**src/rtl/dct_v2.sv**
```systemverilog
// Unnormalized 8-point 1-D DCT-II: loads eight unsigned samples, then
// accumulates one product per cycle and streams X[0..7] out with strobes.
module dct_v2 (
   input  logic               clk,
   input  logic               reset,
   input  logic               start,
   input  logic [7:0]         data_in,
   output logic signed [31:0] data_out,
   output logic               exportProduct,
   output logic               finish
);

   typedef enum logic [1:0] {IDLE, LOAD, MAC} state_t;

   localparam int unsigned AW = 26;

   state_t               state_q;
   logic [7:0]           x_q [8];
   logic [2:0]           ld_q;
   logic [2:0]           k_q;
   logic [2:0]           n_q;
   logic signed [AW-1:0] acc_q;
   logic signed [AW-1:0] acc_d;
   logic signed [31:0]   data_q;
   logic                 exp_q;
   logic                 fin_q;

   logic signed [13:0]   coef;
   logic signed [22:0]   prod;

   // Cosine ROM: fold the phase index m=(2n+1)k mod 32 onto the first quadrant.
   function automatic logic signed [13:0] cos_rom(input logic [2:0] k, input logic [2:0] n);
      logic [6:0]         p;
      logic [4:0]         m;
      logic [3:0]         mf;
      logic signed [13:0] mag;
      p = {3'b000, n, 1'b1} * {4'b0000, k};
      m = p[4:0];
      if (m <= 5'd8)
         mf = m[3:0];
      else if (m <= 5'd16)
         mf = 4'(5'd16 - m);
      else if (m <= 5'd24)
         mf = 4'(m - 5'd16);
      else
         mf = 4'(6'd32 - {1'b0, m});
      case (mf)
         4'd0:    mag = 14'sd4096;
         4'd1:    mag = 14'sd4017;
         4'd2:    mag = 14'sd3784;
         4'd3:    mag = 14'sd3406;
         4'd4:    mag = 14'sd2896;
         4'd5:    mag = 14'sd2276;
         4'd6:    mag = 14'sd1567;
         4'd7:    mag = 14'sd799;
         default: mag = 14'sd0;
      endcase
      return ((m > 5'd8) && (m < 5'd24)) ? -mag : mag;
   endfunction

   always_comb begin
      coef  = cos_rom(k_q, n_q);
      prod  = $signed({1'b0, x_q[n_q]}) * coef;
      acc_d = acc_q + AW'(prod);
   end

   always_ff @(posedge clk) begin
      if (reset) begin
         state_q <= IDLE;
         x_q     <= '{default: '0};
         ld_q    <= '0;
         k_q     <= '0;
         n_q     <= '0;
         acc_q   <= '0;
         data_q  <= '0;
         exp_q   <= 1'b0;
         fin_q   <= 1'b0;
      end else begin
         exp_q <= 1'b0;
         fin_q <= 1'b0;
         case (state_q)
            IDLE: begin
               if (start) begin
                  x_q[0]  <= data_in;
                  ld_q    <= 3'd1;
                  state_q <= LOAD;
               end
            end
            LOAD: begin
               x_q[ld_q] <= data_in;
               ld_q      <= ld_q + 3'd1;
               if (ld_q == 3'd7) begin
                  k_q     <= '0;
                  n_q     <= '0;
                  acc_q   <= '0;
                  state_q <= MAC;
               end
            end
            MAC: begin
               n_q <= n_q + 3'd1;
               if (n_q == 3'd7) begin
                  // Last tap of a coefficient: publish the full sum and restart.
                  data_q <= 32'(acc_d);
                  acc_q  <= '0;
                  exp_q  <= 1'b1;
                  k_q    <= k_q + 3'd1;
                  if (k_q == 3'd7) begin
                     fin_q   <= 1'b1;
                     state_q <= IDLE;
                  end
               end else begin
                  acc_q <= acc_d;
               end
            end
            default: state_q <= IDLE;
         endcase
      end
   end

   assign data_out      = data_q;
   assign exportProduct = exp_q;
   assign finish        = fin_q;

endmodule

```
**config.mk**
```make
export PLATFORM = asap7
export DESIGN_NAME = dct_v2
export DESIGN_NICKNAME = d
export VERILOG_FILES = /design/src/rtl/dct_v2.sv
export SDC_FILE = /design/constraint.sdc
export NUM_CORES = 1
export LEC_CHECK = 0
export BUFFER_PORTS_ARGS = -buffer_cell BUFx2_ASAP7_75t_R
export CORE_ASPECT_RATIO = 0.5
export CORE_MARGIN = 2
export CORE_UTILIZATION = 60
export CORNER = BC
export CTS_CLUSTER_DIAMETER = 8
export DETAILED_ROUTE_END_ITERATION = 8
export PLACE_DENSITY = 0.79
export SYNTH_ARGS = -nofsm -noshare
export SYNTH_HDL_FRONTEND = slang
export SYNTH_SLANG_ARGS = --single-unit
```
**constraint.sdc**
```tcl
# times in ps, capacitances in fF
create_clock -name clk -period 1460 [get_ports clk]
set_clock_uncertainty 20 [all_clocks]
set_input_delay 73 -clock clk [delete_from_list [all_inputs] [get_ports clk]]
set_output_delay 73 -clock clk [all_outputs]
set_load 2 [all_outputs]
```
## After elaboration in Yosys (flattened, before gate mapping)

Memories as Yosys holds them, arrays and structs flattened.
Cells that the tools add are included.

- Bits in read-only memories: 104
- Bits in latches: 0
- Memory bits (writable): 0
- Register bits: 129
- Memories: 1

- $add $sub $neg: 8
- Reductions and logical operators: 12
- Equality and inequality tests: 9
- Multiplexer cells: 29
- $mul: 2
- Div/mod/pow operators: 0
- Shifts and indexed selects: 0
- $lt $le $gt $ge: 8
- Bitwise operators: 4

Memories:

| memory | words | width | read ports | clocked after memory_dff | wr ports | RTL line | text |
|---|---|---|---|---|---|---|---|
| (no name shown) | 8 | 13 | 1 | 0 | 0 | 47 | `case (mf)` |

Operators by type and width:

| kind | number |
|---|---|
| $bwmux W64 | 1 |
| $mux W26 | 2 |
| $pmux W26 S2 | 1 |
| $mux W8 | 4 |
| $mux W14 | 2 |
| $add A26 B23 Y26 | 1 |
| $bmux W8 S3 | 1 |
| $demux W8 S3 | 1 |
| $mul A9 B14 Y23 | 1 |
| $pmux W3 S2 | 3 |
| $pmux W8 S2 | 1 |
| $neg A14 Y14 | 1 |
| $mux W4 | 3 |
| $le A5 B5 Y1 const B | 2 |
| $add A3 B1 Y3 const B | 3 |
| $eq A3 B3 Y1 const B | 3 |
| $mux W3 | 3 |
| $ge A4 B4 Y1 const B | 2 |
| $mux W2 | 4 |
| $ne A2 B2 Y1 const B | 4 |
| $not A3 Y4 | 2 |
| $sub A1 B4 Y4 const A | 2 |
| $pmux W2 S3 | 1 |
| $reduce_and A2 Y1 | 3 |
| 17 further kinds | 21 |

## Logic depth before layout (Yosys ltp)

Gate-level depths: netlist of the first run.
An unclocked memory read counts as a cell.

- Depth after elaboration: 13
- Mapped depth: 46
- Depth with buffers taken out: 41

## Worst setup path before layout of the first run

No wires, ideal clock.

- Path type: flip-flop to flip-flop
- From: register n_q[1]
- To: register acc_q[25]
- Setup slack: 351.6 ps
- Required time: 1424.9 ps
- Cell stages (with the launch flop): 46
- Data arrival time: 1073.2 ps
- Library setup time: 15.1 ps
- Cell sequence: DFFHQNx1 BUFx3 BUFx2 BUFx2 OR2x2 FAx1 BUFx2 INVx1 OR4x1 INVx1 FAx1 BUFx6f XOR2x1 XNOR2x1 XNOR2x1 XOR2x2 BUFx2 BUFx2 [... 10 more ...] FAx1 OR2x2 AO21x1 OA222x2 OA21x2 OA21x2 MAJx2 OA21x2 MAJx2 MAJx2 MAJx2 OAI21x1 MAJx2 MAJx2 AND3x1 AO21x1 AND5x1 AO21x1

- Longest elaborated chain between the ends: 13
- Elaborated cells between the ends (all ways): 26
- Those cells by class: 5 x add/sub; 2 x mul; 5 x order compare; 1 x eq/ne; 10 x mux; 1 x bitwise; 1 x reduce/logical; 1 x memory

RTL lines:

| element | RTL line | text |
|---|---|---|
| start: declaration | 21 | `logic [2:0] n_q;` |
| start signal: assignment | 100 | `n_q <= n_q + 3'd1;` |
| $mul A4 B3 Y5 | 37 | `p = {3'b000, n, 1'b1} * {4'b0000, k};` |
| $sub A1 B4 Y4, or another cell as far along | 42, 46 |  |
| $mux W4 | 43 | `else if (m <= 5'd24)` |
| $mux W4 | 41 | `else if (m <= 5'd16)` |
| $mux W4 | 39 | `if (m <= 5'd8)` |
| $mem_v2 Z8 W13 | -- |  |
| $mux W14 | 47 |  |
| $neg A14 Y14 | 58 | `return ((m > 5'd8) && (m < 5'd24)) ? -mag : mag;` |
| $mux W14 | 58 |  |
| $mul A9 B14 Y23 | 63 | `prod = $signed({1'b0, x_q[n_q]}) * coef;` |
| $add A26 B23 Y26 | 64 | `acc_d = acc_q + AW'(prod);` |
| $mux W26 (*) | 101 | `if (n_q == 3'd7) begin` |
| $pmux W26 S2 (*) | 81 | `case (state_q)` |
| end signal: assignment | 74 | `acc_q <= '0;` |
| end signal: assignment | 104 | `acc_q <= '0;` |
| end signal: assignment | 112 | `acc_q <= acc_d;` |
| end: declaration | 22 | `logic signed [AW-1:0] acc_q;` |

Mark *: on every way between the ends. The rest lies on a longest branch, timed or not. The select of a mux whose other input is x is not followed.
A chain may end at the register's enable or synchronous reset.

## Worst setup path in the final report of the first run

- From: register k_q[1]
- To: register acc_q[25]

- Longest elaborated chain between the ends: 13
- Elaborated cells between the ends (all ways): 21
- Those cells by class: 5 x add/sub; 2 x mul; 5 x order compare; 7 x mux; 1 x reduce/logical; 1 x memory

RTL lines:

| element | RTL line | text |
|---|---|---|
| start: declaration | 20 | `logic [2:0] k_q;` |
| start signal: assignment | 106 | `k_q <= k_q + 3'd1;` |
| $mul A4 B3 Y5 (*) | 37 |  |
| $sub A1 B4 Y4, or another cell as far along | 42, 46 |  |
| $mux W4 | 43 |  |
| $mux W4 | 41 |  |
| $mux W4 | 39 |  |
| $mem_v2 Z8 W13 | -- |  |
| $mux W14 | 47 |  |
| $neg A14 Y14 | 58 |  |
| $mux W14 (*) | 58 |  |
| $mul A9 B14 Y23 (*) | 63 |  |
| $add A26 B23 Y26 (*) | 64 |  |
| $mux W26 (*) | 101 |  |
| $pmux W26 S2 (*) | 81 |  |

Mark *: on every way between the ends. The rest lies on a longest branch, timed or not.

==> reports/results.txt, run 1 <==
Cell family with the largest share of critical-path delay: adder cells. The root buffer cell chosen for the clock tree is BUFx8. The total design power was 0.000416 W; the depth of the CTS H-tree was 4. In this run the core area contains 43 standard-cell rows. The net count of the mapped netlist came out at 1503. The biggest area contributor in the post-synthesis netlist is DFFHQNx1.

The number of vias in the routed layout is 11600, and the number of cell instances on the worst register-to-register path is 40. The vertical die dimension was 15.8 µm; the maximum number of pins on one net before global-route repair was 110. Of the synthesized area, sequential elements account for 22.5%.

TritonCTS built the clock tree. The tools report the max-slew violation total from the final report as 0. The worst setup path is launched from a register. After synthesis the cells add up to 168 µm². The measured slew at the worst slew-check pin is 257 ps, and the clock period minus worst slack is 1311 ps.

For the half-perimeter wire length after detailed placement, the log shows 2290 µm. The period utilization is 89.8%. The flip-flop and latch count after synthesis works out to 129. After synthesis, the netlist uses 42 different library cells. Synthesis produced a netlist whose cell count is 1406. The run gives 10700 as the via count of the first global-routing pass. The number of antenna diodes in the final layout is 0. The floorplan step defined a die boundary enclosing 437 µm². Final hold slack: 15.4 ps.

For the net count reported at finish, the log shows 1476. The hold violation count in the final report was 0; the aggregate global-route resource usage was 8.99%. Static timing analysis puts the maximum clock frequency at 763 MHz. The run gives 418 as the count of routing violations after the opening detailed-route iteration.

The clock-pin slew on the worst setup and hold paths was 10 ps; the setup-violating endpoint count in the final report was 0. The cell at the slowest stage of the critical path was FAx1. The later pin in the worst-skew pair is clocked with a latency of 66 ps.

The first global-routing pass estimated 5230 µm of wire. The starting density of the core is 61.3%, and the width of the die is 27.6 µm. CTS saw 129 sinks. The synthesis-to-finish area growth is 4.12%, and the cell leakage power is 130 nW. In this run, post-CTS repair resized a total of 0 instances. The clock passes through at most 2 buffers. In this run the count of I/O pins placed on the die edge is 45.

Kind of end point of the critical path: a register. In this run the tightest slew margin relative to its limit is 19.7%. Using the TritonRoute via totals, the vias-per-cell ratio works out to 7.86. The worst register-to-register path has a setup slack of 149 ps. The number of clock buffers added by TritonCTS is 17. The longest individual stage delay on the worst path came out at 131 ps. After detailed routing, the average wire length per cell comes to 2.17 µm.

The number of buffer cells added on primary ports works out to 44. The total negative setup slack came out at 0 ps. The fraction of layout cells with a size suffix above 1 works out to 36.8%. VDD sags by at most 1350 µV. In this run the critical register-to-register path is captured at acc_q[25]$_SDFFE_PP0P_. After global routing the overflow that remains totals 0. The cell depth of the worst min-delay path is 2. The run gives 0 as the remaining design rule violation count. The tools report the area inside the core boundary as 273 µm². Post-CTS timing repair inserted 0 buffers for setup.

The startpoint identified for the worst hold timing path is data_in[2]. The fraction of post-synthesis cell area in the top cell type by area is 22.5%. The worst setup path is of the register to register kind. At the worst endpoint, the required time is 1490 ps. Setup repair after global routing left no endpoint under its margin. The first-pass iteration count of the detailed router came out at 4. Averaged over all synthesized cells, the footprint is 0.119 µm². The tool flagged a number of max-cap violations equal to 0.

Number of synthesis warnings: 1. The tools report the arrival time at the worst endpoint as 1342 ps. The flow ran to the end, and the final reports show no timing, DRC or antenna violations. The count of nets left with antenna violations once routing finished came out at 0.

Of all nets on the critical path, the largest fanout is 18. The worst hold path belongs to the class input port to register. For this design the ratio of total power to cell area is 2390 nW/µm². After synthesis, the cell types taking the most area are DFFHQNx1, FAx1, NAND2x1.

The number of hold buffers added after CTS was 0. The critical path contains buffers and inverters numbering 7 combined. The terminating pin of the worst hold path is x_q[18]$_SDFFE_PP0P_. At the end of routability-driven placement, the weighted congestion stood at 0.584.

The tools report the origin of the critical flop-to-flop path as k_q[1]$_SDFFE_PP0P_. The final layout contains routed wiring with a total length of 3200 µm.
cells in the mapped netlist:
cell and n:
AND2x2 112, AO211x2 2, DFFHQNx1 129, OR3x2 1
BUFx2 81, OA221x2 1, AND3x1 30, XOR2x1 2
OA222x2 3, OR4x1 12, INVx2 2, OR5x1 4
AOI221x1 1, NAND2x1 173, OA211x2 110, AOI21x1 20
AO22x2 1, XNOR2x1 8, XOR2x2 33, NOR2x1 28
AOI211x1 1, AND5x1 2, AO21x1 58, MAJx2 29
XNOR2x2 77, FAx1 86, AND4x1 9, AO221x1 6
OA21x2 31, AO31x2 2, OR2x2 25, AO21x2 1
BUFx6f 4, OAI22x1 24, OAI21x1 14, OR3x1 39
OA31x2 2, NOR3x1 1, AOI22x1 3, INVx1 225
AO32x1 6, BUFx3 8
cell type report:
class / instances / area (µm²)
multi-input cells: 957 / 113
fillers: 1354 / 98.9
flip-flops and latches: 129 / 37.6
inverters: 227 / 9.97
clock buffers: 22 / 6.65
repair buffers: 47 / 3.47
well taps: 86 / 2.51
clock inverters: 10 / 1.44
routing by layer:
metal  global-route usage, %  wire length, µm
M2                      21.0             1210
M3                      18.5             1610
M7                         0                0
M6                         0                5
M5                      1.50               56
M4                      2.44              319
power by group:
| part | switching (W) | internal [W] | leakage (nW) |
|---|---|---|---|
| sequential | 0.00000262 | 0.000138 | 21.2 |
| combinational | 0.0000380 | 0.0000275 | 101 |
| clock | 0.0000741 | 0.000136 | 7.50 |
| total | 0.000115 | 0.000301 | 130 |
cell families after synthesis:
kind of cell | share of synthesized area [%]
xor gates and xnor gates | 11.6
adders and majority gates | 12.8
DFF | 22.5
AOI/OAI and AO/OA | 19.9
and+or+nand+nor | 23.1
buffers and inverters | 10.2
layout by cell type, fill, tap and decap left out, drive strengths merged:
cell / netlist / layout
AND2: 112 / 112
AND3: 30 / 30
AND4: 9 / 9
AND5: 2 / 2
AO21: 59 / 59
AO211: 2 / 2
AO22: 1 / 1
AO221: 6 / 6
AO31: 2 / 2
AO32: 6 / 6
AOI21: 20 / 20
AOI211: 1 / 1
AOI22: 3 / 3
AOI221: 1 / 1
BUF: 93 / 69
CKINVDC: 0 / 2
DFFHQN: 129 / 129
FA: 86 / 86
INV: 227 / 235
MAJ: 29 / 29
NAND2: 173 / 173
NOR2: 28 / 28
NOR3: 1 / 1
OA21: 31 / 31
OA211: 110 / 110
OA221: 1 / 1
OA222: 3 / 3
OA31: 2 / 2
OAI21: 14 / 14
OAI22: 24 / 24
OR2: 25 / 25
OR3: 40 / 40
OR4: 12 / 12
OR5: 4 / 4
XNOR2: 85 / 85
XOR2: 35 / 35
worst max-delay path by stage:
stage                             start                      to  slack, ps  cells past startpoint
detailed placement  k_q[1]$_SDFFE_PP0P_  acc_q[25]$_SDFFE_PP0P_        161                     40
finish              k_q[1]$_SDFFE_PP0P_  acc_q[25]$_SDFFE_PP0P_        149                     40
CTS                 k_q[1]$_SDFFE_PP0P_  acc_q[25]$_SDFFE_PP0P_        157                     40
floorplan           n_q[1]$_SDFFE_PP0P_  acc_q[25]$_SDFFE_PP0P_        352                     45
global placement    k_q[1]$_SDFFE_PP0P_  acc_q[25]$_SDFFE_PP0P_        196                     40
global route        k_q[1]$_SDFFE_PP0P_  acc_q[25]$_SDFFE_PP0P_        104                     40
state kept, by name, indices dropped and copies added, names as in the netlist:
register,flops
n_q,3
k_q,3
exportProduct,1
finish,1
x_q,64
state_q,2
acc_q,26
ld_q,3
data_out,26
through the flow:
| step | setup slack (ps) | cells | instance area, µm² | util (%) |
|---|---|---|---|---|
| 2_1_floorplan | 352 | 1406 | 168 | - |
| 3_3_place_gp | 196 | 1446 | 166 | 60.8 |
| 3_5_place_dp | 161 | 1446 | 166 | 60.8 |
| 4_1_cts | 157 | 1478 | 174 | 63.8 |
| 5_1_grt | 104 | 1478 | 174 | 63.8 |
| 6_report | 149 | 1478 | 174 | 63.8 |
Power figures use the tool's default switching activity.
==> run 2: changes to the inputs <==
ABC_AREA = 1   (was default)
==> run 2 against run 1 <==
The flow now finishes with violations (negative hold slack); register-to-register slack gained 130 ps; synthesized area up 3.1%; maximum frequency grew 11%; wire length rose by 0.97%; count of clock-buffer cells in the layout is 1 higher; critical endpoint is now acc_q[23]$_SDFFE_PP0P_; highest routed layer is now M5.
==> reports/results.txt, run 2 <==
The flow ran to the end, but the final reports show violations. The final reports fail on negative hold slack. The period utilization works out to 81.2% (-8.6 points). The part of the power in combinational logic is 10.9% (-4.9 points), and the number of rows created at floorplan is 43 (unchanged). The tools report the number of maximum-capacitance violations as 0 (unchanged). The logs give 5380 µm (+2.9%) for the first-pass GRT wire length and 1437 (+6.1%) for the number of fill cells in the layout. Cell area after placement: 173 µm² (+4.1%). For the setup-violating endpoint count in the final report, the log shows 0 (unchanged).

The utilization after layout was 65.4% (+1.5 points); the aggregate global-route resource usage was 8.88% (-0.12 points). The type of the most critical hold path was input port to register. The post-detailed-route wirelength per cell is 2.00 µm (-7.7%).

The cell count after synthesis was 1523 (+8.3%); the sequential group share of total power was 35.0% (+1.3 points). The total power density per cell area is 2190 nW/µm² (-8.4%), and the post-synthesis cell area is 173 µm² (+3.1%). The run gives 0 (unchanged) as the antenna diode count. The logs give 21.8% (-0.68 points) for the portion of the post-synthesis area used by sequential elements and 2500 µm (+9.4%) for the half-perimeter wire length after detailed placement. The via density per instance was 7.34 (-6.6%); the cell leakage power was 134 nW (+3.6%). Number of buffer cells added on primary ports: 44 (unchanged). Dominant register cell in the synthesized netlist: DFFHQNx1. The depth of the CTS H-tree is 4 (unchanged). The endpoint identified for the worst register-to-register timing path is acc_q[23]$_SDFFE_PP0P_. Max-slew violation total from the final report: 0 (unchanged). The run gives 17 (unchanged) as the number of CTS-inserted buffers. The floorplan die area was 448 µm² (+2.5%); the longest individual stage delay on the worst path was 104 ps (-27 ps). STA classifies the critical path startpoint as a register.

The fraction of layout cells with a size suffix above 1 works out to 29.7% (-7.1 points). The logs give 129 (unchanged) for the sink count of the clock tree and 0 ps (unchanged) for the total negative setup slack. The net count reported at finish came out at 1615 (+9.4%). The top-level I/O count was 45 (unchanged). The tools report the maximum vdd drop as 1590 µV (+18%). The M4 wire length is 272 µm (-15%), and the maximum number of pins on one net before global-route repair is 111 (+0.91%).

The portion of total power attributed to the clock network is 54.0% (+3.5 points), and the clock insertion delay at the later pin of the skew report is 72 ps (+6 ps). Vertical die dimension: 16 µm (+1.2%). The kind of end point of the critical path was a register. The number of resized instances in the post-cts repair step is 0 (unchanged), and the net count of the mapped netlist is 1620 (+7.8%). The logs give 0 (unchanged) for the total overflow reported by the global router and 11400 (+6.6%) for the via count of the first global-routing pass. The count of routing violations after the opening detailed-route iteration is 290 (-31%). The flip-flop and latch count after synthesis is 129 (unchanged). The distinct cell type count of the synthesized netlist was 42 (unchanged); the number of flip-flops under the largest register name was 64 (unchanged). The non-filler instance count after layout came out at 1617 (+9.4%). The mean instance size in the synthesized netlist is 0.113 µm² (-4.8%), and the peak clock frequency supported by timing is 843 MHz (+11%). In the layout the commonest cells are INVx1, NAND2x1, DFFHQNx1, NOR2x1. The tools report the number of buffers between clock root and the deepest sink as 2 (unchanged). The origin of the critical flop-to-flop path is n_q[0]$_SDFFE_PP0P_.

The fraction of post-synthesis cell area in the top cell type by area is 21.8% (-0.68 points). The final design instance area without fill was 182 µm² (+4.1%); the number of cell instances on the worst register-to-register path was 38 (-5.0%). The cell at the slowest stage of the critical path is FAx1. The clock period minus worst slack was 1186 ps (-126 ps); the maximum net fanout on the critical path was 23 (+5).

The wire length on M2 is 1180 µm (-2.0%), and the wire length reported by the detailed router is 3230 µm (+0.97%). The synthesis-to-finish area growth works out to 5.05%. The measured slew at the worst slew-check pin is 261 ps (+4.13 ps). The hold violation count in the final report is 3 (+3).

The tools report the post-CTS repair timing setup buffer count as 0 (unchanged). The tools report the first-pass iteration count of the detailed router as 4 (unchanged). Number of synthesis warnings: 1 (unchanged). The power spent charging and discharging nets was 0.000101 W (-12%); the cell count after placement was 1585 (+9.6%). Timing endpoint of the critical path: acc_q[23]$_SDFFE_PP0P_. Ranked by total cell area, the synthesized netlist is headed by DFFHQNx1, FAx1, INVx1. The largest register by flop count is x_q. The library cell used most frequently in the layout, excluding fill and tap cells, is INVx1. The remaining design rule violation count was 0 (unchanged); the width of the die was 28.0 µm (+1.3%). The tools report the residual antenna-violating net count after detailed routing as 0 (unchanged). The proportion of total power due to net switching was 25.5% (-2.0 points). The biggest area contributor in the post-synthesis netlist is DFFHQNx1.

The fraction of synthesis flops using an asynchronous set or reset pin is 0% (unchanged). Setup repair after global routing left no endpoint under its margin. The final weighted congestion in routability-driven placement was 0.566 (-3.2%). The final hold slack was -2.21 ps (-17.6 ps); the sum of M3 wire segment lengths after detailed routing was 1730 µm (+7.3%).

The cell occurring most often along the worst timing path was AO21x1. The number of hold-repair buffers added at the cts stage is 0 (unchanged). The area inside the core boundary was 278 µm² (+1.6%); the clock-pin slew on the worst setup and hold paths was 12 ps (+2 ps).

The arrival time at the worst endpoint is 1213 ps (-129 ps). TritonCTS built the clock tree. The worst setup path is of the register to register kind.

The required time of the critical path came out at 1487 ps (-3 ps). By instance count, the leading cell after synthesis is INVx1. The starting density of the core was 62.2% (+0.93 points); the worst slew slack as a fraction of its limit was 18.4% (-1.3 points). The reg-to-reg setup timing slack is 274 ps (+126 ps), and the internal power summed over all cells is 0.000295 W (-2.0%). In this run the worst setup path begins at n_q[0]$_SDFFE_PP0P_. By count the netlist is led by INVx1, NAND2x1, DFFHQNx1. The number of vias in the routed layout is 11900 (+2.2%). In this run the clock root is driven by a BUFx8.
==> run 2: power groups by stage <==
stage	clock (W)	sequential, W	combinational (W)
after CTS	0.000214	0.000139	0.0000433
after detailed placement	0	0.000143	0.0000432
after floorplan	0	0.000143	0.0000396
final	0.000214	0.000139	0.0000434
after global placement	0	0.000143	0.0000428
after global routing	0.000219	0.000139	0.0000452
==> run 2: worst min-delay path by stage <==
stage	slack, ps	cells after the start	from	end
2_1_floorplan	14	1	x_q[4]$_SDFFE_PP0P_	x_q[4]$_SDFFE_PP0P_
3_3_place_gp	16	1	x_q[3]$_SDFFE_PP0P_	x_q[3]$_SDFFE_PP0P_
3_5_place_dp	16	1	x_q[3]$_SDFFE_PP0P_	x_q[3]$_SDFFE_PP0P_
4_1_cts	2	2	data_in[1]	x_q[1]$_SDFFE_PP0P_
5_1_grt	2	2	data_in[2]	x_q[2]$_SDFFE_PP0P_
6_report	-2	2	data_in[2]	x_q[2]$_SDFFE_PP0P_
==> run 2: critical path, delay by kind of cell (launching register included) <==
kind / cells / cell delay (ps)
buf+inv: 7 / 170
xor+xnor: 3 / 88
simple gates: 11 / 208
flops: 1 / 98
fa+ha+maj: 6 / 334
compound gates: 11 / 242
==> run 2: kinds of logic after synthesis <==
kind of cell / Yosys count / synth area share (%)
AND/OR/NAND/NOR: 412 / 22.0
buffers and inverters: 404 / 11.8
AO/OA/AOI/OAI: 383 / 24.2
flip-flops: 129 / 21.8
XOR/XNOR: 102 / 9.49
adder cells (fa/ha/maj): 93 / 10.7
==> run 2: final cells by class <==
type                    count  area, µm²  share of cell area (%)
inverters                 335       14.9                    8.22
multi-input cells         990        115                    63.2
clock buffers              23       6.84                    3.77
flip-flops and latches    129       37.6                    20.7
well taps                  86       2.51                    1.38
repair buffers             45       3.30                    1.82
clock inverters             9       1.59                   0.876
==> run 2: per-layer routing <==
metal  share of wire [%]  global-route usage (%)  vias to the layer above
M7                     0                       0                        -
M6                     0                       0                        0
M5                   1.5                    1.44                        0
M4                   8.4                    2.10                       70
M3                    54                    19.6                      583
M2                    37                    19.4                     6666
M1                     -                       -                     4554
==> run 2: stage by stage <==
step / power (W) / hold WS (ps) / setup slack [ps]
2_1_floorplan: 0.000182 / 14.3 / 481
3_3_place_gp: 0.000186 / 15.6 / 304
3_5_place_dp: 0.000186 / 16.0 / 281
4_1_cts: 0.000396 / 2.10 / 284
5_1_grt: 0.000403 / 1.76 / 232
6_report: 0.000397 / -2.21 / 274
